### src/rtl/seg7_scan_driver_if.sv
// Bus bundle between the display owner (CPU/top) and the 7-segment scan driver.
//   disp_data  : 16-bit hex value, [3:0]=digit0 (rightmost) .. [15:12]=digit3
//   point      : decimal point enables, bit i -> digit i, 1=on
//   blank      : per-digit blank, bit i=1 -> digit i dark
//   disp_load  : 1-cycle strobe capturing disp_data/point/blank into the shadow
//   blink_en   : live whole-display blink enable
//   an         : anode selects, active-low
//   seg        : segments active-low, [6:0]=gfedcba, [7]=dp
//   frame_tick : 1-cycle pulse when the digit index wraps 3->0
interface seg7_scan_driver_if;
  logic [15:0] disp_data;
  logic [3:0]  point;
  logic [3:0]  blank;
  logic        disp_load;
  logic        blink_en;
  logic [3:0]  an;
  logic [7:0]  seg;
  logic        frame_tick;

  // Display owner side
  modport master (
    output disp_data, point, blank, disp_load, blink_en,
    input  an, seg, frame_tick
  );

  // Scan driver side
  modport slave (
    input  disp_data, point, blank, disp_load, blink_en,
    output an, seg, frame_tick
  );
endinterface

### src/rtl/seg7_scan_driver.sv
// 4-digit multiplexed common-anode 7-segment scan driver.
// Scans digits at SCAN_DIV clocks per slot, decodes hex to segments, and
// swaps newly loaded data in only at frame boundaries so a frame never tears.
// Ports:
//   clk   : system clock, all logic on posedge
//   rst_n : synchronous active-low reset
//   bus   : seg7_scan_driver_if.slave (load inputs in, an/seg/frame_tick out)
module seg7_scan_driver #(
  parameter int unsigned SCAN_DIV     = 100000,
  parameter int unsigned BLINK_FRAMES = 64
) (
  input  logic                 clk,
  input  logic                 rst_n,
  seg7_scan_driver_if.slave    bus
);

  localparam int unsigned DIV_W = (SCAN_DIV > 1) ? $clog2(SCAN_DIV) : 1;
  localparam int unsigned BLK_W = (BLINK_FRAMES > 1) ? $clog2(BLINK_FRAMES) : 1;
  localparam logic [DIV_W-1:0] DIV_LAST = DIV_W'(SCAN_DIV - 1);
  localparam logic [BLK_W-1:0] BLK_LAST = BLK_W'(BLINK_FRAMES - 1);

  typedef struct packed {
    logic [15:0] data;
    logic [3:0]  point;
    logic [3:0]  blank;
  } disp_t;

  // Hex digit to active-low gfedcba pattern
  function automatic logic [6:0] hex7(input logic [3:0] v);
    logic [6:0] s;
    case (v)
      4'h0: s = 7'h40;
      4'h1: s = 7'h79;
      4'h2: s = 7'h24;
      4'h3: s = 7'h30;
      4'h4: s = 7'h19;
      4'h5: s = 7'h12;
      4'h6: s = 7'h02;
      4'h7: s = 7'h78;
      4'h8: s = 7'h00;
      4'h9: s = 7'h10;
      4'hA: s = 7'h08;
      4'hB: s = 7'h03;
      4'hC: s = 7'h46;
      4'hD: s = 7'h21;
      4'hE: s = 7'h06;
      default: s = 7'h0E;
    endcase
    return s;
  endfunction

  logic [DIV_W-1:0] r_div_cnt;
  logic [1:0]       r_dig_idx;
  logic [BLK_W-1:0] r_blink_cnt;
  logic             r_blink_ph;
  disp_t            r_shadow;
  disp_t            r_active;
  logic             r_pending;
  logic             r_lit;
  logic [3:0]       r_an;
  logic [7:0]       r_seg;
  logic             r_frame_tick;

  logic             w_slot_end;
  logic             w_frame_end;
  logic [1:0]       w_dig_next;
  logic             w_commit;
  disp_t            w_active_next;
  logic             w_lit_next;
  logic             w_blink_wrap;
  logic             w_ph_next;
  logic             w_dark;
  logic [3:0]       w_nibble;
  logic             w_dp_on;
  logic [3:0]       w_an_next;
  logic [7:0]       w_seg_next;

  // Slot / frame timing
  assign w_slot_end  = (r_div_cnt == DIV_LAST);
  assign w_frame_end = w_slot_end && (r_dig_idx == 2'd3);
  assign w_dig_next  = r_dig_idx + 2'd1;

  // Commit uses the shadow as it stood before this cycle's load, so a load
  // landing on the boundary waits one more frame.
  assign w_commit      = w_frame_end && r_pending;
  assign w_active_next = w_commit ? r_shadow : r_active;
  assign w_lit_next    = r_lit | w_commit;

  assign w_blink_wrap = w_frame_end && (r_blink_cnt == BLK_LAST);
  assign w_ph_next    = r_blink_ph ^ w_blink_wrap;

  // Select the digit about to be shown; outputs are loaded from these at slot end
  always_comb begin
    w_nibble = 4'h0;
    w_dp_on  = 1'b0;
    w_dark   = 1'b0;
    case (w_dig_next)
      2'd0: begin
        w_nibble = w_active_next.data[3:0];
        w_dp_on  = w_active_next.point[0];
        w_dark   = w_active_next.blank[0];
      end
      2'd1: begin
        w_nibble = w_active_next.data[7:4];
        w_dp_on  = w_active_next.point[1];
        w_dark   = w_active_next.blank[1];
      end
      2'd2: begin
        w_nibble = w_active_next.data[11:8];
        w_dp_on  = w_active_next.point[2];
        w_dark   = w_active_next.blank[2];
      end
      default: begin
        w_nibble = w_active_next.data[15:12];
        w_dp_on  = w_active_next.point[3];
        w_dark   = w_active_next.blank[3];
      end
    endcase
    if (bus.blink_en && w_ph_next) begin
      w_dark = 1'b1;
    end
  end

  // Next anode/segment pattern; segments stay dark until the first commit
  always_comb begin
    w_an_next  = 4'b1111;
    w_seg_next = 8'hFF;
    if (!w_dark) begin
      w_an_next = ~(4'b0001 << w_dig_next);
      if (w_lit_next) begin
        w_seg_next = {~w_dp_on, hex7(w_nibble)};
      end
    end
  end

  // State and registered outputs
  always_ff @(posedge clk) begin
    if (!rst_n) begin
      r_div_cnt    <= '0;
      r_dig_idx    <= 2'd0;
      r_blink_cnt  <= '0;
      r_blink_ph   <= 1'b0;
      r_shadow     <= '0;
      r_active     <= '0;
      r_pending    <= 1'b0;
      r_lit        <= 1'b0;
      r_an         <= 4'b1111;
      r_seg        <= 8'hFF;
      r_frame_tick <= 1'b0;
    end else begin
      r_div_cnt    <= w_slot_end ? '0 : r_div_cnt + DIV_W'(1);
      r_frame_tick <= w_frame_end;

      if (w_slot_end) begin
        r_dig_idx <= w_dig_next;
        r_an      <= w_an_next;
        r_seg     <= w_seg_next;
      end

      if (w_frame_end) begin
        r_blink_cnt <= w_blink_wrap ? '0 : r_blink_cnt + BLK_W'(1);
        r_blink_ph  <= w_ph_next;
        r_active    <= w_active_next;
        r_lit       <= w_lit_next;
      end

      // A new load always wins over clearing pending
      if (bus.disp_load) begin
        r_shadow  <= disp_t'{data: bus.disp_data, point: bus.point, blank: bus.blank};
        r_pending <= 1'b1;
      end else if (w_commit) begin
        r_pending <= 1'b0;
      end
    end
  end

  assign bus.an         = r_an;
  assign bus.seg        = r_seg;
  assign bus.frame_tick = r_frame_tick;

endmodule

### src/flat_wrapper.sv
// flat-port wrapper written by rule: the top's interface ports become plain ports
module seg7_scan_driver_flat 
#(
  parameter int unsigned SCAN_DIV     = 100000,
  parameter int unsigned BLINK_FRAMES = 64
)
  (clk, rst_n, bus_disp_data, bus_point, bus_blank, bus_disp_load, bus_blink_en, bus_an, bus_seg, bus_frame_tick);
  seg7_scan_driver_if bus_i ();
  input  logic clk;
  input  logic rst_n;
  input wire logic [$bits(bus_i.disp_data)-1:0] bus_disp_data;
  input wire logic [$bits(bus_i.point)-1:0] bus_point;
  input wire logic [$bits(bus_i.blank)-1:0] bus_blank;
  input wire logic [$bits(bus_i.disp_load)-1:0] bus_disp_load;
  input wire logic [$bits(bus_i.blink_en)-1:0] bus_blink_en;
  output wire logic [$bits(bus_i.an)-1:0] bus_an;
  output wire logic [$bits(bus_i.seg)-1:0] bus_seg;
  output wire logic [$bits(bus_i.frame_tick)-1:0] bus_frame_tick;
  assign bus_i.disp_data = bus_disp_data;
  assign bus_i.point = bus_point;
  assign bus_i.blank = bus_blank;
  assign bus_i.disp_load = bus_disp_load;
  assign bus_i.blink_en = bus_blink_en;
  assign bus_an = bus_i.an;
  assign bus_seg = bus_i.seg;
  assign bus_frame_tick = bus_i.frame_tick;
  seg7_scan_driver #(.SCAN_DIV(SCAN_DIV), .BLINK_FRAMES(BLINK_FRAMES)) u_core (.clk(clk), .rst_n(rst_n), .bus(bus_i));
endmodule
### config.mk
export PLATFORM = ihp-sg13g2
export DESIGN_NAME = seg7_scan_driver_flat
export DESIGN_NICKNAME = d
export VERILOG_FILES = /design/src/rtl/seg7_scan_driver_if.sv /design/src/rtl/seg7_scan_driver.sv /design/src/flat_wrapper.sv
export SDC_FILE = /design/constraint.sdc
export NUM_CORES = 1
export LEC_CHECK = 0
export BUFFER_PORTS_ARGS = -buffer_cell sg13g2_buf_2
export CAP_MARGIN = 20
export CORE_MARGIN = 20
export CORE_UTILIZATION = 62
export CTS_BUF_LIST = sg13g2_buf_4 sg13g2_buf_8
export DETAILED_ROUTE_END_ITERATION = 10
export MAX_ROUTING_LAYER = Metal4
export PLACE_DENSITY_LB_ADDON = 0.25
export SLEW_MARGIN = 15
export SYNTH_ARGS = -nofsm -noshare
export SYNTH_HDL_FRONTEND = slang
export SYNTH_SLANG_ARGS = --single-unit
### constraint.sdc
create_clock -name clk -period 5.05 [get_ports clk]
set_input_delay 1.01 -clock clk [delete_from_list [all_inputs] [get_ports clk]]
set_output_delay 1.01 -clock clk [all_outputs]
set_load 0.02 [all_outputs]
==> results of run 1 <==
power by group:
group	internal [mW]	switching [mW]
clock	0.243	0.172
sequential	0.954	0.00544
combinational	0.0204	0.0245
worst max-delay path by stage:
stage,cells past startpoint,startpoint,slack (ps),end
2_1_floorplan,8,rst_n,3200,u_core.bus.seg[3]$_SDFFE_PN1P_
3_3_place_gp,11,u_core.r_div_cnt[0]$_SDFF_PP0_,2470,u_core.bus.seg[1]$_SDFFE_PN1P_
3_5_place_dp,11,u_core.r_div_cnt[0]$_SDFF_PP0_,2340,u_core.bus.seg[1]$_SDFFE_PN1P_
4_1_cts,11,u_core.r_div_cnt[0]$_SDFF_PP0_,2310,u_core.bus.seg[1]$_SDFFE_PN1P_
5_1_grt,11,u_core.r_div_cnt[0]$_SDFF_PP0_,2130,u_core.bus.seg[1]$_SDFFE_PN1P_
6_report,11,u_core.r_div_cnt[0]$_SDFF_PP0_,2310,u_core.bus.seg[1]$_SDFFE_PN1P_
metal layers:
layer   track usage  up-vias  part of all wire
Metal1            -     1707                 -
Metal4     0.000963        0             0.022
Metal5            -        -                 0
Metal2        0.197     1300              0.57
Metal3        0.110       47              0.41
synthesized netlist by cell type, drive strengths merged (8+ instances only):
cell,instances,area (um^2)
dfrbpq,89,4360
nand3,9,81.6
mux2,44,802
a21oi,13,129
and2,66,601
nor2,38,279
xnor2,12,174
xor2,13,189
o21ai,20,181
nand2,31,232
buf,31,352
nand4,8,87.1
inv,20,109
cell type report:
cell class | count | area (um^2)
timing repair buffer | 65 | 544
inverter | 20 | 109
fill | 539 | 3120
clock inverter | 7 | 38.1
tie | 89 | 646
multi-input combinational | 290 | 3370
clock buffer | 17 | 392
sequential | 89 | 4360
flip-flops by register name, indices dropped and copies added (netlist names), 2 cells and up:
name	cells
u_core.r_dig_idx	2
u_core.r_active	24
u_core.r_blink_cnt	6
u_core.r_shadow	24
u_core.bus.seg	8
u_core.bus.an	4
u_core.r_div_cnt	17
kinds of logic after synthesis:
family,count (synthesis),synth area share
muxes,51,0.130
buffers and inverters,51,0.0562
xor gates and xnor gates,25,0.0443
DFF,89,0.532
other,1,0.000886
AOI/OAI and AO/OA,39,0.0460
and+or+nand+nor,175,0.190
cell usage in the layout, fill, tap and decap left out:
cell type   n
dfrbpq_1   89
tiehi      89
and2_1     65
mux2_1     42
buf_2      40
nor2_1     37
nand2_1    29
inv_1      27
buf_1      25
o21ai_1    20
buf_8      16
xor2_1     13
xnor2_1    12
a21oi_1    11
nand3_1     9
nand4_1     8
mux4_1      7
a22oi_1     5
nor2b_1     4
and4_1      4
nand2b_1    3
nor4_1      3
and3_2      2
nand2_2     2
mux2_2      2
a21oi_2     2
or2_1       2
and4_2      1
nor4_2      1
nor2_2      1
a21o_1      1
and2_2      1
nor2b_2     1
and3_1      1
nor3_2      1
buf_4       1
through the flow:
step	utilization	cells
floorplan	-	519
global placement	0.718	553
detailed placement	0.718	553
CTS	0.752	577
global route	0.752	577
finish	0.752	577
tightest hold or removal path: cells and delay by family, from the launching register on:
family	cells	cell delay (ps)
flip-flops	1	180
AO/OA/AOI/OAI	1	30
AND/OR/NAND/NOR	1	60
==> flow_summary.yaml, run 1 <==
status:
  run_status: "complete, but fails checks"
  violations: "max-fanout violations"
die:
  core_um2: 12600
  start_util: 0.652
  n_tap_cell: 0
  std_cell_rows: 29
  die_w_um: 155
  dieArea_um2: 24000
  die_h_um: 155
  ios: 41
clock_network:
  cts_buffer_depth: 2
  clock_sinks: 89
  cts_resized: 0
  clkTransAtPathRegs_ps: 30
  cts_htree_levels: 4
  ctsHoldBuffers: 0
  cts_tree: "done"
  postCtsSetupBuffers: 0
  root_buffer: "buf_4"
  numCtsBuffers: 17
  insertion_delay_ps: 330
placed_design:
  place.gp.congestion: 0.614
  place_ws_ps: 2340
  dpl_cell_area_um2: 9030
  hpwl_um: 9680
  port_buffers: 40
setup_path:
  critPathKind: "flip-flop to flip-flop"
  r2r-start: "u_core.r_div_cnt[0]$_SDFF_PP0_"
  worstSetupEndpointType: "flip-flop"
  cp_slowest_cell: "nand4_1"
  critPathArrivalTime_ps: 2960
  reg2reg_slack_ps: 2310
  cpLargestDelayFamily: "simple AND/OR/NAND/NOR gates"
  path_buf_inv: 3
  r2r-end: "u_core.bus.seg[1]$_SDFFE_PN1P_"
  path_max_fanout: 8
  ff2ff_path_depth: 11
  required_ps: 5270
  crit_top_cell: "buf_1"
  cp-start-kind: "flip-flop"
  crit_chain: "and4_2, nand4_1, nor4_2, buf_1, buf_1, buf_1, mux2_1, mux4_1, nor2_1, mux2_1, a21oi_2"
  slowest_delay_ps: 290
routing:
  vias_per_cell: 5.29
  drc_errors: 0
  ant_nets: 0
  routedWlPerCell_um: 21.3
  route.metal4.wl_um: 275
  routed_wl_um: 12300
  wl_metal3_um: 5040
  wl_metal2_um: 6980
  drt_iter0_markers: 174
  firstDrtPassIters: 4
  vias: 3054
timing:
  drv_fanout: 1
  setup_ws_ps: 2310
  slew_headroom: 0.839
  tightest_slew_ps: 405
  holdWs_ps: 306
  period_minus_slack_ps: 2740
  setup_viol: 0
  fin_skew_ps: 4.04
  rsz0062_at_grt: "false"
  finalSetupTns_ps: 0
  finalHoldViolCount: 0
  min_period_over_period: 0.543
  slew_violations: 0
  fmax_mhz: 365
power:
  powerDensity_nw_per_um2: 150
  ir_worst_vdd_uv: 3450
  power_leakage_nw: 246
  power.total_mw: 1.42
layout:
  areaGrowthSynthToFinish_pct: 15.4
  drive_gt1_frac: 0.123
  nets: 600
  finalInstanceArea_um2: 9460
  antennaDiodeCount: 0
synth:
  ys_ff_latch: 89
  dominantRegCellSynth: "dfrbpq_1"
  syn_area_per_cell_um2: 19.0
  synth_cell_types: 37
  ys_seq_area_frac: 0.532
  synth_cells: 431
  syn_area_um2: 8200
  yosys_warnings: 1
min_path:
  hold_path_depth: 2
  hold_path_end: "u_core.bus.an[1]$_SDFFE_PN1P_"
  hold_path.class: "flip-flop to flip-flop"
  hold_start: "u_core.bus.an[1]$_SDFFE_PN1P_"
global_routing:
  antenna_found_initial: 0
  grt_max_degree: 17
  grt_pass1_vias: 3242
  grt_usage: 0.103
  overflow: 0
  grt_pass1_wl_um: 20300
run:
  maxCapViolations: 0
(Power assumes the default switching activity.)
==> run 2, diff against run 1 <==
CORE_UTILIZATION = 60   (was 62)
clock period = 2.81 ns   (was 5.05 ns; I/O delays follow)
==> flow_summary.yaml, run 2 (synthesized netlist as in run 1, its figures left out) <==
status:
  run_status: "complete, but fails checks"
  violations: "max-fanout violations"
setup_path:
  crit_top_cell: "nand4_1"
  path_max_fanout: 7
  cpLargestDelayFamily: "simple AND/OR/NAND/NOR gates"
  path_buf_inv: 1
  required_ps: 3010
  critPathArrivalTime_ps: 2810
  worstSetupEndpointType: "flip-flop"
  slowest_delay_ps: 400
  critPathKind: "flip-flop to flip-flop"
  cp-start-kind: "flip-flop"
  crit_chain: "and4_2, nand4_1, nor4_2, buf_1, mux2_1, a22oi_1, nand4_1, o21ai_1, nand3_1"
  cp_slowest_cell: "nor4_2"
clock_network:
  ctsHoldBuffers: 0
  postCtsSetupBuffers: 0
  numCtsBuffers: 17
  cts_tree: "done"
  root_buffer: "buf_4"
  clkTransAtPathRegs_ps: 30
  cts_buffer_depth: 2
  cts_htree_levels: 4
  cts_resized: 0
  clock_sinks: 89
  insertion_delay_ps: 330
layout:
  drive_gt1_frac: 0.125
  finalInstanceArea_um2: 9460
  final_util: 0.715
  antennaDiodeCount: 0
  areaGrowthSynthToFinish_pct: 15.4
  nets: 600
  final_cells: 577
  reg.largest.list: "u_core.r_active: 24 flops, u_core.r_shadow: 24 flops, u_core.r_div_cnt: 17 flops"
  layout_common_cells: "dfrbpq_1 (89), tiehi (89), and2_1 (65)"
global_routing:
  grt_pass1_wl_um: 20100
  grt_pass1_vias: 3179
  grt_usage: 0.100
  antenna_found_initial: 0
  overflow: 0
  grt_max_degree: 17
timing:
  finalSetupTns_ps: 0
  tightest_slew_ps: 443
  fmax_mhz: 383
  finalHoldViolCount: 0
  period_minus_slack_ps: 2610
  setup_viol: 0
  setup_ws_ps: 198
  slew_headroom: 0.823
  min_period_over_period: 0.929
  slew_violations: 0
  drv_fanout: 1
  fin_skew_ps: 4.50
  holdWs_ps: 318
  rsz0062_at_grt: "false"
die:
  dieArea_um2: 24600
  n_tap_cell: 0
  die_w_um: 157
  start_util: 0.620
  core_um2: 13200
  die_h_um: 157
  std_cell_rows: 30
  ios: 41
routing:
  ant_nets: 0
  vias: 3062
  drc_errors: 0
  route.metal4.wl_um: 297
  firstDrtPassIters: 4
  vias_per_cell: 5.31
  wl_metal2_um: 7110
  drt_iter0_markers: 135
  routedWlPerCell_um: 21.7
  routed_wl_um: 12500
  wl_metal3_um: 5120
placed_design:
  dpl_cell_area_um2: 9030
  place.gp.congestion: 0.615
  place_ws_ps: 247
  hpwl_um: 9890
  place_inst: 553
  port_buffers: 40
power:
  powerDensity_nw_per_um2: 270
  power.total_mw: 2.55
  power_leakage_nw: 286
  ir_worst_vdd_uv: 3300
run:
  maxCapViolations: 0
min_path:
  hold_path.class: "flip-flop to flip-flop"
-- run 2: cell types whose count changed in the layout (fill, tap and decap cells not counted) --
cell and delta:
buf_1 -1, buf_2 +1
-- run 2: metal layers --
layer,part of all wire,track usage,vias up
Metal4,0.024,0,0
Metal3,0.41,0.107,47
Metal2,0.57,0.192,1304
Metal5,0,-,-
Metal1,-,-,1711
-- run 2: area by class of cell --
type | instances | area (um^2)
Inverter | 20 | 109
Timing Repair Buffer | 65 | 546
Clock buffer | 17 | 392
Sequential cell | 89 | 4360
Tie cell | 89 | 646
Fill cell | 600 | 3770
Clock inverter | 7 | 38.1
Multi-Input combinational cell | 290 | 3370
-- run 2: report_power, final --
part           internal [mW]  total, mW  switching (mW)
combinational         0.0367     0.0792          0.0425
sequential              1.71       1.72          0.0102
clock                  0.436      0.750           0.314
-- run 2: worst paths after layout --
check / from / endpoint / slack [ps] / depth (start not counted)
max: u_core.r_div_cnt[0]$_SDFF_PP0_ / u_core.bus.seg[0]$_SDFFE_PN1P_ / 200 / 9
min: u_core.bus.an[1]$_SDFFE_PN1P_ / u_core.bus.an[1]$_SDFFE_PN1P_ / 320 / 2
max reg2reg: u_core.r_div_cnt[0]$_SDFF_PP0_ / u_core.bus.seg[0]$_SDFFE_PN1P_ / 200 / 9
min reg2reg: u_core.bus.an[1]$_SDFFE_PN1P_ / u_core.bus.an[1]$_SDFFE_PN1P_ / 320 / 2
-- run 2: worst reg2reg max path, stage by stage (launching register included) --
cell      delay (ps)
dfrbpq_1         230
and4_2           220
nand4_1          320
nor4_2           400
buf_1            280
mux2_1           210
a22oi_1          160
nand4_1          380
o21ai_1          190
nand3_1          100
==> run 3, diff against run 2 <==
CORE_UTILIZATION = 35   (was 60)
clock period = 2.65 ns   (was 2.81 ns; I/O delays follow)
==> flow_summary.yaml, run 3 (synthesized netlist as in run 1, its figures left out) <==
timing:
  slew_violations: 0
  finalHoldViolCount: 0
  tightest_slew_ps: 391
  drv_fanout: 1
  holdWs_ps: 307
  rsz0062_at_grt: "false"
  fmax_mhz: 423
  setup_viol: 0
  finalSetupTns_ps: 0
  period_minus_slack_ps: 2360
  fin_skew_ps: 5.39
  slew_headroom: 0.844
  min_period_over_period: 0.892
layout:
  nets: 604
  multi_input_area_um2: 3370
  areaGrowthSynthToFinish_pct: 15.9
  regArea_um2: 4360
  nFillCells: 1385
  antennaDiodeCount: 0
  final_cells: 581
  finalInstanceArea_um2: 9500
  drive_gt1_frac: 0.126
  reg.largest.list: "u_core.r_active: 24 flops, u_core.r_shadow: 24 flops, u_core.r_div_cnt: 17 flops"
  layout_common_cells: "dfrbpq_1 (89), tiehi (89), and2_1 (65)"
min_path:
  hold_path_depth: 2
  hold_path.class: "flip-flop to flip-flop"
die:
  std_cell_rows: 39
  n_tap_cell: 0
  start_util: 0.364
  die_w_um: 193
  die_h_um: 193
  ios: 41
  dieArea_um2: 37300
  core_um2: 22500
power:
  power_frac_seq: 0.669
  powerDensity_nw_per_um2: 288
  p_sw_frac: 0.147
  power_leakage_nw: 849
  comb_power_share: 0.031
  p_clk_frac: 0.301
  power.switching_uw: 401
  power.total_mw: 2.73
  ir_worst_vdd_uv: 4670
  p_int_mw: 2.33
clock_network:
  cts_buffer_depth: 2
  cts_tree: "done"
  clkTransAtPathRegs_ps: 30
  numCtsBuffers: 17
  root_buffer: "buf_8"
  insertion_delay_ps: 230
  clock_sinks: 89
  ctsHoldBuffers: 0
  postCtsSetupBuffers: 0
  cts_resized: 0
  cts_htree_levels: 4
routing:
  vias: 3000
  drt_iter0_markers: 96
  routed_wl_um: 12700
  vias_per_cell: 5.16
  firstDrtPassIters: 4
  routedWlPerCell_um: 21.9
  drc_errors: 0
  ant_nets: 0
setup_path:
  crit_chain: "and4_2, nand4_1, nor4_2, buf_2, mux2_2, mux4_1, buf_1, nor4_1, nand2_1, nand4_1"
  critPathKind: "flip-flop to flip-flop"
  required_ps: 2760
  slowest_delay_ps: 310
  reg2reg_slack_ps: 290
  worst-path-stages: 10
  path_max_fanout: 8
  worstSetupEndpointType: "flip-flop"
  cp_slowest_cell: "nor4_2"
  cp-start-kind: "flip-flop"
  cpLargestDelayFamily: "simple AND/OR/NAND/NOR gates"
  critPathArrivalTime_ps: 2470
  crit_top_cell: "nand4_1"
  ff2ff_path_depth: 10
  path_buf_inv: 2
placed_design:
  place.gp.congestion: 0.602
  port_buffers: 40
  place_inst: 557
  hpwl_um: 10000
  dpl_cell_area_um2: 9060
global_routing:
  grt_pass1_vias: 3328
  grt_pass1_wl_um: 20600
  grt_usage: 0.0680
  grt_max_degree: 17
  antenna_found_initial: 0
  overflow: 0
run:
  maxCapViolations: 0
status:
  run_status: "complete, but fails checks"
  violations: "max-fanout violations"
[run 3: cell types whose count changed in the layout (fill, tap and decap cells not counted)]
| cell | previous run | this run |
|---|---|---|
| buf_1 | 24 | 27 |
| buf_2 | 41 | 42 |
| buf_4 | 1 | 0 |
| buf_8 | 16 | 17 |
[run 3: final timing paths]
path,from,end
worst max register to register,u_core.r_div_cnt[0]$_SDFF_PP0_,u_core.bus.seg[3]$_SDFFE_PN1P_
worst min-delay path,u_core.bus.an[1]$_SDFFE_PN1P_,u_core.bus.an[1]$_SDFFE_PN1P_
worst min register to register,u_core.bus.an[1]$_SDFFE_PN1P_,u_core.bus.an[1]$_SDFFE_PN1P_
worst max-delay path,u_core.r_div_cnt[0]$_SDFF_PP0_,u_core.bus.seg[3]$_SDFFE_PN1P_
[run 3: power by group through the flow]
stage	Combinational, mW	Clock, mW	Sequential, mW
floorplan	0.0579	0	1.84
global placement	0.0818	0	1.85
detailed placement	0.0833	0	1.85
CTS	0.0837	0.848	1.83
global route	0.0954	0.897	1.83
finish	0.0838	0.822	1.83
[run 3: through the flow]
| stage | utilization | worst slack [ps] |
|---|---|---|
| after floorplan | - | 836 |
| after global routing | 0.422 | 46.8 |
| after CTS | 0.422 | 279 |
| after global placement | 0.403 | 365 |
| final | 0.422 | 285 |
| after detailed placement | 0.403 | 287 |
[run 3: final cells by class]
class	instances	share of cell area
multi-input combinational	290	0.355
sequential	89	0.459
timing repair buffer	69	0.0607
inverter	20	0.0115
clock buffer	17	0.0422
tie	89	0.0680
clock inverter	7	0.00401
[run 3: worst register-to-register path: stages, from the launching register on]
cell and delay, ps:
dfrbpq_1 220, and4_2 220, nand4_1 300, nor4_2 310, buf_2 210, mux2_2 200, mux4_1 290, buf_1 170
nor4_1 190, nand2_1 90, nand4_1 50
[run 3: layer usage]
layer	track usage	share of wire	up-vias	wire length, um
Metal2	0.114	0.52	1251	6590
Metal4	0	0.0081	0	103
Metal3	0.0850	0.47	33	6040
Metal1	-	-	1716	-
Metal5	-	0	-	0
